File: src/rtl/wall_height_stage.sv
// wall_height_stage: scales a Q(M).(N) reciprocal distance by HEIGHT_SCALE,
// clamps the result to SCREEN_H and emits the wall height with its top/bottom
// rows. Two register stages (S1 multiply, S2 clamp/place) use valid/ready on
// both sides. A clamp counter tracks clamped columns per frame.
// Optional macro WALL_HEIGHT_ROUND_EN: round-to-nearest (ties up) instead of truncation.
module wall_height_stage #(
  parameter int M            = 16,
  parameter int N            = 16,
  parameter int COL_BITS     = 10,
  parameter int ROW_BITS     = 10,
  parameter int SCREEN_H     = 480,
  parameter int HEIGHT_SCALE = 256
) (
  input  logic                clk,
  input  logic                reset,
  input  logic                i_frame_start,
  input  logic                i_valid,
  output logic                o_ready,
  input  logic [COL_BITS-1:0] i_col,
  input  logic [M+N-1:0]      i_recip,
  input  logic                i_sat,
  input  logic                i_side,
  output logic                o_valid,
  input  logic                i_ready,
  output logic [COL_BITS-1:0] o_col,
  output logic                o_side,
  output logic [ROW_BITS-1:0] o_height,
  output logic [ROW_BITS-1:0] o_top,
  output logic [ROW_BITS-1:0] o_bottom,
  output logic                o_clamped,
  output logic [COL_BITS:0]   o_clamp_count
);

  localparam int PW = M + N + 16;
  localparam int IW = M + 16;
  localparam logic [IW:0]         H_LIMIT = (IW+1)'(SCREEN_H);
  localparam logic [ROW_BITS-1:0] H_MAX   = ROW_BITS'(SCREEN_H);

  // S1 state
  logic                s1_valid_q, s1_valid_d;
  logic [IW-1:0]       s1_int_q, s1_int_d;
  logic                s1_sat_q, s1_sat_d;
  logic [COL_BITS-1:0] s1_col_q, s1_col_d;
  logic                s1_side_q, s1_side_d;
`ifdef WALL_HEIGHT_ROUND_EN
  logic                s1_frac_q, s1_frac_d;
`endif

  // S2 state (drives the outputs directly)
  logic                s2_valid_q, s2_valid_d;
  logic [COL_BITS-1:0] s2_col_q, s2_col_d;
  logic                s2_side_q, s2_side_d;
  logic [ROW_BITS-1:0] s2_height_q, s2_height_d;
  logic [ROW_BITS-1:0] s2_top_q, s2_top_d;
  logic [ROW_BITS-1:0] s2_bottom_q, s2_bottom_d;
  logic                s2_clamped_q, s2_clamped_d;

  logic [COL_BITS:0]   cnt_q, cnt_d;

  logic                s1_load, s2_load, hs_clamped, clamp;
  logic [PW-1:0]       prod;
  logic [IW:0]         h_raw;
  logic [ROW_BITS-1:0] h;

  // Handshake, multiply, clamp/place and counter next-state logic
  always_comb begin
    s2_load = !s2_valid_q || i_ready;
    s1_load = !s1_valid_q || s2_load;
    o_ready = s1_load;

    prod     = PW'(i_recip) * PW'(HEIGHT_SCALE);
    s1_int_d = s1_int_q;
    s1_sat_d = s1_sat_q;
    s1_col_d = s1_col_q;
    s1_side_d = s1_side_q;
`ifdef WALL_HEIGHT_ROUND_EN
    s1_frac_d = s1_frac_q;
`endif
    s1_valid_d = s1_load ? i_valid : s1_valid_q;
    if (s1_load && i_valid) begin
      s1_int_d  = IW'(prod >> N);
      s1_sat_d  = i_sat;
      s1_col_d  = i_col;
      s1_side_d = i_side;
`ifdef WALL_HEIGHT_ROUND_EN
      s1_frac_d = prod[N-1];
`endif
    end

`ifdef WALL_HEIGHT_ROUND_EN
    h_raw = {1'b0, s1_int_q} + (IW+1)'(s1_frac_q);
`else
    h_raw = {1'b0, s1_int_q};
`endif
    clamp = s1_sat_q || (h_raw > H_LIMIT);
    h     = clamp ? H_MAX : h_raw[ROW_BITS-1:0];

    s2_valid_d   = s2_load ? s1_valid_q : s2_valid_q;
    s2_col_d     = s2_col_q;
    s2_side_d    = s2_side_q;
    s2_height_d  = s2_height_q;
    s2_top_d     = s2_top_q;
    s2_bottom_d  = s2_bottom_q;
    s2_clamped_d = s2_clamped_q;
    // Data only moves with a real beat so outputs never change under a bubble
    if (s2_load && s1_valid_q) begin
      s2_col_d     = s1_col_q;
      s2_side_d    = s1_side_q;
      s2_height_d  = h;
      s2_top_d     = (H_MAX - h) >> 1;
      s2_bottom_d  = ((H_MAX - h) >> 1) + h;
      s2_clamped_d = clamp;
    end

    // Frame start wins over increment, but a coinciding clamped beat belongs to the new frame
    hs_clamped = s2_valid_q && i_ready && s2_clamped_q;
    cnt_d      = cnt_q;
    if (i_frame_start)
      cnt_d = (COL_BITS+1)'(hs_clamped);
    else if (hs_clamped && (cnt_q != '1))
      cnt_d = cnt_q + 1'b1;
  end

  // Pipeline and counter registers
  always_ff @(posedge clk or posedge reset) begin
    if (reset) begin
      s1_valid_q   <= 1'b0;
      s1_int_q     <= '0;
      s1_sat_q     <= 1'b0;
      s1_col_q     <= '0;
      s1_side_q    <= 1'b0;
`ifdef WALL_HEIGHT_ROUND_EN
      s1_frac_q    <= 1'b0;
`endif
      s2_valid_q   <= 1'b0;
      s2_col_q     <= '0;
      s2_side_q    <= 1'b0;
      s2_height_q  <= '0;
      s2_top_q     <= '0;
      s2_bottom_q  <= '0;
      s2_clamped_q <= 1'b0;
      cnt_q        <= '0;
    end else begin
      s1_valid_q   <= s1_valid_d;
      s1_int_q     <= s1_int_d;
      s1_sat_q     <= s1_sat_d;
      s1_col_q     <= s1_col_d;
      s1_side_q    <= s1_side_d;
`ifdef WALL_HEIGHT_ROUND_EN
      s1_frac_q    <= s1_frac_d;
`endif
      s2_valid_q   <= s2_valid_d;
      s2_col_q     <= s2_col_d;
      s2_side_q    <= s2_side_d;
      s2_height_q  <= s2_height_d;
      s2_top_q     <= s2_top_d;
      s2_bottom_q  <= s2_bottom_d;
      s2_clamped_q <= s2_clamped_d;
      cnt_q        <= cnt_d;
    end
  end

  assign o_valid       = s2_valid_q;
  assign o_col         = s2_col_q;
  assign o_side        = s2_side_q;
  assign o_height      = s2_height_q;
  assign o_top         = s2_top_q;
  assign o_bottom      = s2_bottom_q;
  assign o_clamped     = s2_clamped_q;
  assign o_clamp_count = cnt_q;

endmodule

File: config.mk
export PLATFORM = asap7
export DESIGN_NAME = wall_height_stage
export DESIGN_NICKNAME = d
export VERILOG_FILES = /design/src/rtl/wall_height_stage.sv
export SDC_FILE = /design/constraint.sdc
export NUM_CORES = 1
export LEC_CHECK = 0
export BUFFER_PORTS_ARGS = -buffer_cell BUFx2_ASAP7_75t_R
export CAP_MARGIN = 20
export CORE_ASPECT_RATIO = 1.5
export CORE_MARGIN = 1
export CORE_UTILIZATION = 35
export CORNER = WC
export CTS_CLUSTER_DIAMETER = 50
export DETAILED_ROUTE_END_ITERATION = 7
export PLACE_DENSITY = 0.62
export SYNTH_ARGS = -nofsm -noshare
export SYNTH_HDL_FRONTEND = slang
export SYNTH_SLANG_ARGS = --single-unit
File: constraint.sdc
# times in ps, capacitances in fF
create_clock -name clk -period 440 [get_ports clk]
set_input_delay 22 -clock clk [delete_from_list [all_inputs] [get_ports clk]]
set_output_delay 22 -clock clk [all_outputs]
set_load 0.5 [all_outputs]
== Word level (Yosys, flattened, before mapping) ==
Cells that the tools add are included.
Operators by class
  order comparisons: 1
  muxes and demuxes: 3
  reduce and logical (&&, ||, !) cells: 11
  $add $sub $neg: 3
  equal/unequal tests: 1
Operators with widths (count)
  greater-than comparator 24 x 9 -> 1 bit (second input constant): 1
  2-to-1 mux 11 bit: 2
  adder 11 x 1 -> 11 bit (second input constant): 1
  inequality test 11 bit (second input constant): 1
  adder 9 x 10 -> 10 bit: 1
  2-to-1 mux 10 bit: 1
  subtractor 9 x 10 -> 10 bit (first input constant): 1
  logical AND 1 bit: 5
  logical OR 1 bit: 3
  zero test 1 bit: 2
  nonzero test 2 bit: 1
Storage, ports and cells
  input bits: 49
  word-level logic and storage cells: 32
  output and inout port bits: 55
  register bits after elaboration: 90

== Depth between registers and ports, before layout ==
  depth after elaboration: 5
  depth in mapped cells: 7
  mapped depth without buffers: 5

== Worst setup path before layout ==
OpenSTA, ideal clock, no wires.
  kind: register to register
  from: register s2_valid_q (netlist: o_valid)
  to: register cnt_q[9] (netlist: o_clamp_count[9])
  setup time: 35.4 ps
  data required time: 404.6 ps
  arrival: 376.5 ps
  stages on the path, launching flop included: 6
  path slack: 28.1 ps
  buffers on the path: 0
  clock period less this slack: 411.9 ps
  path through: DFFASRHQNx1 -> NOR2x1 -> AND4x1 -> AND5x1 -> AO21x1 -> AND3x2
Between the ends
  cells in the longest elaborated chain, start to end: 4
Ends and longest elaborated chain
  start: declaration: line 50  | logic s2_valid_q, s2_valid_d;
  start signal: assignment: line 152  | s2_valid_q <= s2_valid_d;
  logical AND 1 bit (2 in series): line 116  | hs_clamped = s2_valid_q && i_ready && s2_clamped_q;
  logical AND 1 bit: line 120  | else if (hs_clamped && (cnt_q != '1))
  nonzero test 2 bit (no line)
  end signal: assignment: line 159  | cnt_q <= cnt_d;
  end: declaration: line 58  | logic [COL_BITS:0] cnt_q, cnt_d;
No other way between the ends.
A chain may end at the register's enable or synchronous reset.

== Worst setup path after layout ==
  from: register s2_valid_q (netlist: o_valid)
  to: register cnt_q[7] (netlist: o_clamp_count[7])
The elaborated chain is that of the path after synthesis.

==> run metrics <==
antenna-violating nets left=0; vias=4270; area delta synth->final=35.09%; Internal=0.2591 mW; final WL=1161 um; CP required=510 ps; Reg clk slew, reported paths=37 ps; area leader, netlist=DFFASRHQNx1; delay-heaviest family, CP=simple AND/OR/NAND/NOR gates; Remaining DRCs=0; Post-CTS Hold Fix Bufs=between 80 and 90; # fillers=a little under 900; Yosys reg bits=83; Synth cell types=40; port buffer count=91; final worst path period need=426.2 ps; DR iter-0 viols=between 60 and 70; Ys Warns=1; wire length per cell=between 1.5 and 2 um; Crit-path slowest cell=DFFASRHQNx1; post-synth top area share=53.22%; CP max FO=5; final count of negative-setup-slack endpoints=0; clock network fraction of design power=29.1%; DP HPWL=861.5 um; die area=between 200 and 250 um^2; part of the power in registers=46.3%; status=complete, no violations; Max Root-Sink Buffers=2; max_cap viols=0; CTS tree=done; crit-path max cell delay=128 ps; leakage=786.8 nW; Non-Filler Instances=764; Min-Delay Path Class=primary input to register; adder-cell area share of the yosys netlist=0%; Syn Std Cell Area=59.12 um^2; xor and xnor area share after synthesis=3.305%; Vias/cell=around 5.6; Worst Skew=7.458 ps; Num CTS Buffers=9; Worst EP arrival=496 ps; crit path kind=register to register; # clock sinks=83; M3 Wirelength=615 um; Synth Flop Type=DFFASRHQNx1; net switching power=0.1092 mW; hold slack=around 6.6 ps; ratio of cells with drive above 1 in the final layout=roughly 46%; post-CTS resize count=0; Worst-Margin Slew=180.4 ps; combinational share of power=24.6%; Max Freq=2.346 GHz; clock root buffer=BUFx4; largest family of logic cells by synthesized area=simple AND/OR/NAND/NOR gates; Switching Share=slightly below 30%; largest cells by area after synthesis=DFFASRHQNx1 53%, OA21x2 9.1%, NAND2x1 7.3%; compound-cell area share of the yosys netlist=between 10% and 20%; global route total overflow=0; unrepaired setup endpoints after global routing=false; row count=58; Post-Syn Instances=382; die width=~13 um; # IOs=104; startpoint types=register; Post-CTS Setup Bufs=0; Crit. End Element=register; Placed Instances=663; Core Util, Final=48.19%; DRT Pass-1 Iters=4; Peak VDD IR=approximately 2 mV; worst rel slew slack=43.62%; critical-path cell list=NOR2x1, AND4x1, NAND2x2, OR5x2, AOI211x1, BUFx2; # diodes=0; gr usage total=6.504%; H-tree depth=3; most instantiated cells after synthesis=83 x DFFASRHQNx1, 53 x INVx1, 53 x OA21x2; crit share post-route=96.86%; asr flop ratio synth=100.0%; count leader, synth=DFFASRHQNx1; M4 wire len=79 um; vias in the first global route=about 4300; register area share after synthesis=between 50% and 60%; cell area power density=between 4000 and 5000 nW/um^2; GPL Wtd Cong=0.5263; initial core utilization=35.67%; Setup TNS Final=0 ps; latest clock arrival within the worst-skew pair=93 ps; Die Height=17.92 um; CORE AREA=between 150 and 200 um^2; Final Hold Viols=0; largest net degree at the start of global routing=53; first-pass GRT wire length=1931 um; Final #Nets=693; max-slew violation count=0; CP bufs+invs=1; simple-gate area share of the yosys netlist=18.20%; WL M2=407 um; synthesized area per cell=~0.15 um^2
## state kept, by name, summed over array words and instances, names as in the netlist
name	flops
o_side	1
o_valid	1
s1_sat_q	1
o_height	9
s1_side_q	1
s1_int_q	24
s1_col_q	10
o_top	8
o_col	10
s1_valid_q	1
o_clamp_count	11
o_bottom	5
o_clamped	1
## layout make-up
class / count / area, um^2 / area share (%)
sequential: 83 / 31.46 / 39.39
multi-input combinational: 214 / 22.73 / 28.46
timing repair buffer: 194 / 14.32 / 17.93
tie: 87 / 3.805 / 4.765
tap: 116 / 3.383 / 4.235
inverter: 55 / 2.479 / 3.103
clock buffer: 14 / 1.618 / 2.026
clock inverter: 1 / 0.07290 / 0.09127
## cells by family after synthesis
logic type                Yosys count
AOI/OAI and AO/OA                  91
xor gates and xnor gates           12
buffers and inverters              83
DFF                                83
other                               2
and+or+nand+nor                   111
## layout by cell type (no fill, tap or decap), types with 9 or more instances in the layout
cell type,count
XNOR2x2,10
TIEHIx1,83
BUFx2,192
INVx1,52
AND3x1,10
AO21x1,11
NAND2x1,49
DFFASRHQNx1,83
BUFx4,9
OA21x2,53
## routing by layer
| metal | vias to the layer above | track usage [%] | share of wire, % |
|---|---|---|---|
| M1 | 1677 | - | - |
| M2 | 2347 | 12.65 | 35 |
| M3 | 183 | 14.27 | 53 |
| M4 | 63 | 1.914 | 6.8 |
| M5 | 0 | 2.858 | 5.0 |
| M6 | 0 | 0 | 0 |
| M7 | - | 0 | 0 |
## power by group through the flow
stage | clock (mW) | sequential (mW) | combinational [mW]
3_3_place_gp | 0 | 0.175 | 0.0798
2_1_floorplan | 0 | 0.174 | 0.0638
6_report | 0.107 | 0.171 | 0.0907
4_1_cts | 0.109 | 0.171 | 0.0912
3_5_place_dp | 0 | 0.175 | 0.0804
5_1_grt | 0.114 | 0.172 | 0.0961
## final timing paths
| check | from | to | slack (ps) | cells past startpoint |
|---|---|---|---|---|
| worst max-delay path | o_valid$_DFFE_PP0P_ | o_clamp_count[7]$_DFFE_PP0P_ | 14 | 6 |
| worst min-delay path | i_ready | o_valid$_DFFE_PP0P_ | 7 | 4 |
| worst max register to register | o_valid$_DFFE_PP0P_ | o_clamp_count[7]$_DFFE_PP0P_ | 14 | 6 |
| worst min register to register | o_height[0]$_DFFE_PP0P_ | o_height[0]$_DFFE_PP0P_ | 82 | 1 |
| max in group asynchronous | reset | o_height[2]$_DFFE_PP0P_ | 283 | 5 |
| min in group asynchronous | reset | o_col[5]$_DFFE_PP0P_ | 21 | 4 |
## worst register-to-register path: stages, from the launching register on
cell and delay [ps]:
DFFASRHQNx1 128, NOR2x1 37, AND4x1 67, NAND2x2 27, OR5x2 89, AOI211x1 24, BUFx2 32
## stage by stage
step	setup slack, ps	power (mW)	area [um^2]
finish	13.82	0.3690	79.87
global route	1.138	0.3826	79.87
CTS	14.69	0.3717	79.87
detailed placement	22.38	0.2554	71.91
global placement	28.95	0.2544	71.91
floorplan	28.09	0.2377	62.84
(Power assumes the default switching activity.)
